$ cat src/rtl/ysyx_22041207_lsu.sv
// Memory stage: turns execute load/store ops into data-bus transactions,
// aligns/extends load data and hands the result to write-back.
module ysyx_22041207_lsu #(
    parameter int unsigned RESP_TIMEOUT = 0
) (
    input  logic        clk,
    input  logic        rst_n,
    input  logic        in_valid,
    output logic        in_ready,
    input  logic        mem_ren,
    input  logic        mem_wen,
    input  logic [2:0]  mem_op,
    input  logic [63:0] addr,
    input  logic [63:0] wdata,
    output logic        bus_req,
    output logic        bus_we,
    output logic [63:0] bus_addr,
    output logic [7:0]  bus_wstrb,
    output logic [63:0] bus_wdata,
    input  logic        bus_gnt,
    input  logic        bus_rvalid,
    input  logic [63:0] bus_rdata,
    output logic        out_valid,
    input  logic        out_ready,
    output logic [63:0] ramdout,
    output logic        misalign,
    output logic        bus_err
);

    typedef enum logic [1:0] {IDLE, REQ, RESP, DONE} state_t;

    state_t      state_q, state_d;
    logic [2:0]  op_q, op_d;
    logic [2:0]  off_q, off_d;
    logic        load_q, load_d;
    logic [31:0] cnt_q, cnt_d;
    logic        bus_req_d, bus_we_d, out_valid_d, misalign_d, bus_err_d;
    logic [63:0] bus_addr_d, bus_wdata_d, ramdout_d;
    logic [7:0]  bus_wstrb_d;

    logic        accept, is_mem, misal, timeout;
    logic [7:0]  mask;
    logic [2:0]  off;

    assign in_ready = (state_q == IDLE);
    assign accept   = in_valid & in_ready;
    assign is_mem   = mem_ren | mem_wen;
    assign off      = addr[2:0];
    assign timeout  = (RESP_TIMEOUT != 0) && (cnt_q + 32'd1 == RESP_TIMEOUT);

    always_comb begin
        misal = 1'b0;
        mask  = 8'h01;
        unique case (mem_op[1:0])
            2'd0: mask = 8'h01;
            2'd1: begin mask = 8'h03; misal = addr[0]; end
            2'd2: begin mask = 8'h0F; misal = |addr[1:0]; end
            default: begin mask = 8'hFF; misal = |addr[2:0]; end
        endcase
    end

    function automatic logic [63:0] load_ext(input logic [2:0] op,
                                             input logic [2:0] o,
                                             input logic [63:0] rd);
        logic [63:0] d;
        d = rd >> {o, 3'b000};
        unique case (op)
            3'b000: load_ext = {{56{d[7]}}, d[7:0]};
            3'b100: load_ext = {56'd0, d[7:0]};
            3'b001: load_ext = {{48{d[15]}}, d[15:0]};
            3'b101: load_ext = {48'd0, d[15:0]};
            3'b010: load_ext = {{32{d[31]}}, d[31:0]};
            3'b110: load_ext = {32'd0, d[31:0]};
            default: load_ext = d;
        endcase
    endfunction

    always_ff @(posedge clk or negedge rst_n) begin
        if (!rst_n) state_q <= IDLE;
        else        state_q <= state_d;
    end

    always_comb begin
        state_d = state_q;
        unique case (state_q)
            IDLE: if (accept) state_d = (is_mem && !misal) ? REQ : DONE;
            REQ:  if (bus_gnt) state_d = bus_rvalid ? DONE : RESP;
            RESP: if (bus_rvalid || timeout) state_d = DONE;
            DONE: if (out_ready) state_d = IDLE;
            default: state_d = IDLE;
        endcase
    end

    always_comb begin
        op_d        = op_q;
        off_d       = off_q;
        load_d      = load_q;
        cnt_d       = cnt_q;
        bus_req_d   = bus_req;
        bus_we_d    = bus_we;
        bus_addr_d  = bus_addr;
        bus_wstrb_d = bus_wstrb;
        bus_wdata_d = bus_wdata;
        out_valid_d = out_valid;
        ramdout_d   = ramdout;
        misalign_d  = misalign;
        bus_err_d   = bus_err;
        unique case (state_q)
            IDLE: if (accept) begin
                op_d       = mem_op;
                off_d      = off;
                load_d     = mem_ren;
                cnt_d      = 32'd0;
                ramdout_d  = 64'd0;
                misalign_d = 1'b0;
                bus_err_d  = 1'b0;
                if (!is_mem || misal) begin
                    out_valid_d = 1'b1;
                    misalign_d  = is_mem;
                end else begin
                    bus_req_d   = 1'b1;
                    bus_we_d    = ~mem_ren;
                    bus_addr_d  = {addr[63:3], 3'b000};
                    bus_wstrb_d = mem_ren ? 8'h00 : (mask << off);
                    bus_wdata_d = wdata << {off, 3'b000};
                end
            end
            REQ: if (bus_gnt) begin
                bus_req_d = 1'b0;
                if (bus_rvalid) begin
                    out_valid_d = 1'b1;
                    ramdout_d   = load_q ? load_ext(op_q, off_q, bus_rdata) : 64'd0;
                end
            end
            RESP: begin
                if (bus_rvalid) begin
                    out_valid_d = 1'b1;
                    ramdout_d   = load_q ? load_ext(op_q, off_q, bus_rdata) : 64'd0;
                end else begin
                    cnt_d = cnt_q + 32'd1;
                    if (timeout) begin
                        out_valid_d = 1'b1;
                        bus_err_d   = 1'b1;
                        ramdout_d   = 64'd0;
                    end
                end
            end
            DONE: if (out_ready) begin
                out_valid_d = 1'b0;
                misalign_d  = 1'b0;
                bus_err_d   = 1'b0;
            end
            default: ;
        endcase
    end

    always_ff @(posedge clk or negedge rst_n) begin
        if (!rst_n) begin
            op_q      <= 3'd0;
            off_q     <= 3'd0;
            load_q    <= 1'b0;
            cnt_q     <= 32'd0;
            bus_req   <= 1'b0;
            bus_we    <= 1'b0;
            bus_addr  <= 64'd0;
            bus_wstrb <= 8'd0;
            bus_wdata <= 64'd0;
            out_valid <= 1'b0;
            ramdout   <= 64'd0;
            misalign  <= 1'b0;
            bus_err   <= 1'b0;
        end else begin
            op_q      <= op_d;
            off_q     <= off_d;
            load_q    <= load_d;
            cnt_q     <= cnt_d;
            bus_req   <= bus_req_d;
            bus_we    <= bus_we_d;
            bus_addr  <= bus_addr_d;
            bus_wstrb <= bus_wstrb_d;
            bus_wdata <= bus_wdata_d;
            out_valid <= out_valid_d;
            ramdout   <= ramdout_d;
            misalign  <= misalign_d;
            bus_err   <= bus_err_d;
        end
    end

endmodule

$ cat config.mk
export PLATFORM = ihp-sg13g2
export DESIGN_NAME = ysyx_22041207_lsu
export DESIGN_NICKNAME = d
export VERILOG_FILES = /design/src/rtl/ysyx_22041207_lsu.sv
export SDC_FILE = /design/constraint.sdc
export NUM_CORES = 1
export LEC_CHECK = 0
export BUFFER_PORTS_ARGS = -buffer_cell sg13g2_buf_2
export CAP_MARGIN = 30
export CORE_ASPECT_RATIO = 1.4
export CORE_UTILIZATION = 57
export DETAILED_ROUTE_END_ITERATION = 16
export PLACE_DENSITY_LB_ADDON = 0.05
export SYNTH_ARGS = -nofsm -noshare
export SYNTH_HDL_FRONTEND = slang
export SYNTH_SLANG_ARGS = --single-unit
export TNS_END_PERCENT = 20
$ cat constraint.sdc
create_clock -name clk -period 2.15 [get_ports clk]
set_input_delay 0.43 -clock clk [delete_from_list [all_inputs] [get_ports clk]]
set_output_delay 0.43 -clock clk [all_outputs]
set_load 0.05 [all_outputs]
==> results.md, run 1 <==
* Setup-failing EPs final at 0
* Number of synthesized register bits at 210
* Root Buffer: buf_8
* Routed wl Metal4 at 3262 um
* Post-CTS Resized at 0
* Setup TNS at 0 ns
* CTS buffer count at 32
* Nets at approximately 1900
* TritonCTS Sinks at 210
* WP data required at around 2.3 ns
* Fmax at about 520 MHz
* Worst Setup End Kind: register
* # H-tree levels at 2
* Internal Power at ~12000 uW
* Non-Filler Instances at 1667
* Pwr Density at between 600 and 700 nW/um2
* FF-to-FF End: ramdout[17]
* Post-CTS Hold Buffers at 0
* Vias per cell at between 6 and 7
* Pins Over Slew Limit at 0
* Hold Violations, Final at 0
* Buffers plus inverters on the worst setup path at 3
* Most frequent cells in the layout: buf_2, dfrbpq_1, nand2_1
* Max Clock Skew at approximately 0.011 ns
* IO Port Bufs at between 400 and 500
* Number of fill cells in the layout at between 1500 and 2000
* Num ports at slightly above 400
* Vias in the first global route at 10994
* Die X-Extent at roughly 200 um
* Chip height at 267.6 um
* Setup Buffers After CTS at 0
* First drt pass iteration count at 5
* Maxcap violations at 0
* RSZ-0062 raised after global routing: false
* Post-DRT Antenna Nets at 0
* Commonest non-fill, non-tap cell in the layout: buf_2
* Post-synthesis sequential area ratio at 0.4672
* Synth Warn # at 1
* Sw frac at 0.3531
* Seq pwr share at 0.432
* Post-synthesis xor/xnor area fraction at 0
* Initial antenna violation count at 0
* Clk Latency, worst-skew pair at roughly 0.30 ns
* Core area at 38180 um2
* Antenna Cells at 0
* CTS max path bufs at 3
* Mapped Cells at 1154
* RR Startpoint: off_q[1]
* CP Max Fanout at 8
* Metal2 wire length at 31700 um
* Gate power share at 0.395
* Initial Util at 0.5767
* Wirelength per Cell at 35.34 um
* Maximum VDD drop at roughly 0.014 V
* Top cells by area, synth: dfrbpq_1, mux2_1, mux4_1, nand2_1, a22oi_1
* Syn-to-layout area delta at 22.69%
* CP Depth at 8
* Leak pwr at 0.8956 uW
* Minimum clock period at between 1.5 and 2 ns
* DR top layer: Metal5
* GRT Resource Usage Total at 0.1391
* DRT Wirelength at ~59000 um
* Mean Syn Cell Area at 19.08 um2
* Final period util at 0.8882
* Final GP Congestion at between 0.6 and 0.7
* # Taps at 0
* CTS tree: built
* R2R depth at 8
* Max-fanout violation count at 0
* Min-delay worst type: reg2reg
* Compound-cell area share of the yosys netlist at 0.1346
* Net Switching at approximately 6600 uW
* Worst Setup SP: off_q[1]
* Share of post-route cells with drive strength above 1 at 0.2753
* Via count at around 11000
* Synth unique cells at 33
* Worst Tran Pin Value at between 0.5 and 0.6 ns
* Full die area at 53810 um2
* Crit-path max cell delay at about 0.3 ns
* Residual DRC count at 0
* Kind of critical path: reg2reg
* Crit path DAT at around 2.1 ns
* Yosys top cell area share at 0.4672
* Relative slew slack at 0.7831
* Rows at 61
* Critical path, cell by cell: buf_1, buf_1, buf_1, mux2_1, mux2_1, a22oi_1, a21oi_1, a21o_1
* Clock-pin slew on the worst setup and hold paths at 0.03 ns
* Worst reg2reg setup slack at about 0.24 ns
* CP Capture Point: ramdout[17]
* Status: completed
* Gr ovfl total at 0
* Main combinational cell family by area after synthesis: multiplexers
* Leading area contributor after synthesis: dfrbpq_1
* Multiplexer area fraction after synthesis at 0.2002
* Post-synthesis instance area at 22020 um2
* Drt initial violations at slightly above 800
* Simple-gate portion of the synthesized area at 0.1213
* Most used cell, CP: buf_1
* Crit-path slowest cell: dfrbpq_1
* Pin count of the biggest net entering global routing at 9
* First-pass GRT wire length at roughly 85000 um
* Placed insts at 1633
* CP startpoint kind: register
* Final HPWL DP at between 40000 and 50000 um
* Clock share of power at 0.173
* Family with the most delay on the worst path: buffers and inverters
* Metal3 WL at between 20000 and 25000 um
==> cell type report <==
class	instances	area [um2]	share of cell area
clock buffers	34	1433	0.05305
inverters	23	128.8	0.004768
multi-input cells	805	10040	0.3718
flip-flops and latches	210	10290	0.3808
tie cells	4	29.03	0.001074
repair buffers	591	5095	0.1886
==> state kept, by name (all words and copies together) (netlist names), 2 cells and up <==
signal / flops
off_q: 3
bus_addr: 61
state_q: 2
ramdout: 64
bus_wstrb: 8
op_q: 3
bus_wdata: 64
==> through the flow <==
stage	total power, uW	util	hold slack (ns)	area, um2	setup slack, ns
final	18660	0.7076	0.2798	27020	0.2403
after global routing	19360	0.7076	0.2854	27020	0.1794
after CTS	18680	0.7076	0.2846	27020	0.3053
after detailed placement	15450	0.6700	0.2757	25580	0.1769
after global placement	15330	0.6699	0.2720	25580	0.3396
after floorplan	13230	-	0.2992	22040	0.6857
==> power groups by stage <==
stage / clock, uW / sequential [uW] / combinational [uW]
floorplan: 0 / 10200 / 3010
global placement: 0 / 8100 / 7230
detailed placement: 0 / 8110 / 7340
CTS: 3240 / 8080 / 7350
global route: 3380 / 8200 / 7770
finish: 3220 / 8070 / 7370
==> worst min-delay path: cells and delay by family (launching register included) <==
family / cells / cell delay (ns)
flops: 1 / 0.17
simple gates: 1 / 0.04
compound gates: 1 / 0.04
==> Yosys cell counts <==
library cell    n
tielo           1
nor3_1         20
nand3_1        13
a21oi_1        40
buf_4          18
or2_1           1
buf_1          33
mux4_1         48
a221oi_1       23
o21ai_1        95
or3_1           1
nor2_1         41
nor2b_1        20
nand2b_2        1
a22oi_1       101
and4_1          4
buf_8          20
mux2_1        141
mux2_2          1
and2_1         35
a21o_1         22
inv_1          21
a21oi_2         2
nand2_2         1
nor4_2          2
nand4_1         2
nand2_1       185
buf_16          5
buf_2          39
inv_2           2
dfrbpq_1      210
nand2b_1        4
nand3b_1        2
==> cell families (layout without fill, tap and decap cells) <==
kind of cell | Yosys count | after routing
AO/OA/AOI/OAI | 283 | 283
flip-flops | 210 | 210
other | 1 | 4
AND/OR/NAND/NOR | 332 | 332
multiplexers | 190 | 190
buffers and inverters | 138 | 648
==> routing by layer <==
layer / global-route usage / up-vias
Metal1: - / 5411
Metal2: 0.3647 / 5349
Metal3: 0.1950 / 381
Metal4: 0.01257 / 2
Metal5: 0 / -
==> how the worst min path moves through the flow <==
stage	end	cells after the start	slack, ns	from
final	bus_wdata[25]	2	0.28	bus_wdata[25]
after CTS	bus_wstrb[4]	2	0.28	bus_wstrb[4]
after global placement	bus_wstrb[5]	2	0.27	bus_wstrb[5]
after global routing	bus_addr[3]	2	0.29	addr[3]
after floorplan	load_q	1	0.30	load_q
after detailed placement	bus_wdata[59]	2	0.28	bus_wdata[59]
Note: power is estimated with default switching activity, not from simulation.
==> run 2: changes to the inputs <==
--- a/config.mk
+++ b/config.mk
@@ -11,6 +11,7 @@
 export CORE_UTILIZATION = 57
 export DETAILED_ROUTE_END_ITERATION = 16
 export PLACE_DENSITY_LB_ADDON = 0.05
+export RECOVER_POWER = 50
 export SYNTH_ARGS = -nofsm -noshare
 export SYNTH_HDL_FRONTEND = slang
 export SYNTH_SLANG_ARGS = --single-unit
==> run 2 against run 1 <==
Net effect:
- utilization is 0.49 points lower
- non-clock buffer count unchanged
- die area did not move
- count of clock-buffer cells in the layout unchanged
- combinational power is 2% lower
- critical endpoint unchanged
- highest routed layer unchanged
==> results.md, run 2 (synthesis gave the netlist of run 1 again) <==
* Rows at 61
* CTS tree: built
* CP Max Fanout at 8
* Family with the most delay on the worst path: buffers and inverters
* CTS buffer count at 32
* Max-fanout violation count at 0
* RSZ-0062 raised after global routing: false
* Clk Latency, worst-skew pair at slightly above 0.3 ns
* First drt pass iteration count at 5
* Clock-pin slew on the worst setup and hold paths at around 0.030 ns
* Pwr Density at just under 700 nW/um2
* Crit-path slowest cell: dfrbpq_1
* Relative slew slack at 0.7847
* Final GP Congestion at between 0.6 and 0.7
* Via count at 11083
* WP data required at between 2 and 2.5 ns
* Crit path DAT at between 2 and 2.5 ns
* Maximum VDD drop at 0.01392 V
* Final HPWL DP at between 40000 and 50000 um
* Min-delay worst type: reg2reg
* Share of post-route cells with drive strength above 1 at 0.2172
* Final WS setup at approximately 0.26 ns
* Pin count of the biggest net entering global routing at 9
* Place WS at ~0.18 ns
* Most used cell, CP: buf_1
* GRT Resource Usage Total at 0.1391
* Wirelength per Cell at between 30 and 40 um
* Residual DRC count at 0
* Hold Violations, Final at 0
* Critical path, cell by cell: buf_1, buf_1, buf_1, mux2_1, mux2_1, a22oi_1, a21oi_1, a21o_1
* Routed wl Metal4 at just under 4000 um
* Max Clock Skew at 0.01571 ns
* TritonCTS Sinks at between 200 and 250
* Final period util at 0.8789
* DRT Wirelength at about 60000 um
* Vias per cell at 6.648
* Worst Tran Pin Value at 0.5399 ns
* Kind of critical path: reg2reg
* Initial antenna violation count at 0
* Vias in the first global route at 10994
* Full die area at around 54000 um2
* # Taps at 0
* Chip height at between 200 and 300 um
* Post-CTS Hold Buffers at 0
* Area of the multi-input gates at 10040 um2
* Setup TNS at 0 ns
* # H-tree levels at 2
* Fmax at between 500 and 600 MHz
* Worst Setup End Kind: register
* IO Port Bufs at 404
* Core area at around 38000 um2
* CP startpoint kind: register
* Most frequent cells in the layout: buf_2, buf_1, dfrbpq_1
* Crit-path max cell delay at 0.29 ns
* Non-Filler Cell Area, Final at ~27000 um2
* First-pass GRT wire length at approximately 85000 um
* Minimum clock period at roughly 1.9 ns
* Gr ovfl total at 0
* Die X-Extent at approximately 200 um
* Drt initial violations at between 800 and 900
* CTS max path bufs at 3
* Metal2 wire length at approximately 31000 um
* Metal3 WL at 23890 um
* Post-CTS Resized at 0
* Post-DRT Antenna Nets at 0
* Buffers plus inverters on the worst setup path at 3
* Antenna Cells at 0
* Leak pwr at slightly below 0.9 uW
* Area after DPL at ~26000 um2
* Nets at ~1900
* Pins Over Slew Limit at 0
* Num ports at about 410
* Number of fill cells in the layout at between 1500 and 2000
* Maxcap violations at 0
* Setup Buffers After CTS at 0
* Root Buffer: buf_8
* Setup-failing EPs final at 0
* DR top layer: Metal5
* Status: completed
* Biggest regs: bus_wdata x64, ramdout x64, bus_addr x61
* Syn-to-layout area delta at 21.84%
* Commonest non-fill, non-tap cell in the layout: buf_2
* Initial Util at 0.5767
* FF/Latch Area at 10290 um2
[run 2: cell types whose count changed in the layout (fill, tap and decap cells not counted)]
cell   delta
buf_1    +97
buf_2    -95
buf_4     -2
[run 2: path summary, 6_finish.rpt]
check	cells after the start	slack [ns]	start	to
worst max register to register	8	0.26	off_q[1]	ramdout[17]
worst min-delay path	2	0.28	ramdout[20]	ramdout[20]
min in group asynchronous	2	0.60	rst_n	bus_addr[16]
max in group asynchronous	4	0.95	rst_n	ramdout[6]
worst max-delay path	8	0.26	off_q[1]	ramdout[17]
worst min register to register	2	0.28	ramdout[20]	ramdout[20]
[run 2: layout make-up]
cell class	count	area share
Clock buffer	34	0.05342
Inverter	23	0.004801
Multi-Input combinational cell	805	0.3744
Timing Repair Buffer	591	0.1829
Sequential cell	210	0.3834
Tie cell	4	0.001082
[run 2: power by group]
| part | switching (uW) | internal (uW) |
|---|---|---|
| clock | 1110 | 2120 |
| combinational | 4840 | 2370 |
| sequential | 631 | 7420 |
[run 2: through the flow]
step           utilization  std cells  hold WS [ns]  power [uW]
6_report            0.7027       1667        0.2783       18480
5_1_grt             0.7027       1667        0.2854       19180
4_1_cts             0.7076       1667        0.2846       18680
3_5_place_dp        0.6700       1633        0.2757       15450
3_3_place_gp        0.6699       1632        0.2720       15330
2_1_floorplan            -       1157        0.2992       13230
[run 2: routing by layer]
layer / up-vias / GRT usage
Metal5: - / 0
Metal4: 4 / 0.01257
Metal3: 440 / 0.1950
Metal2: 5227 / 0.3647
Metal1: 5412 / -
[run 2: worst min-delay path, stage by stage, from the launching register on]
cell,delay (ns)
dfrbpq_1,0.17
nand2_1,0.03
o21ai_1,0.04
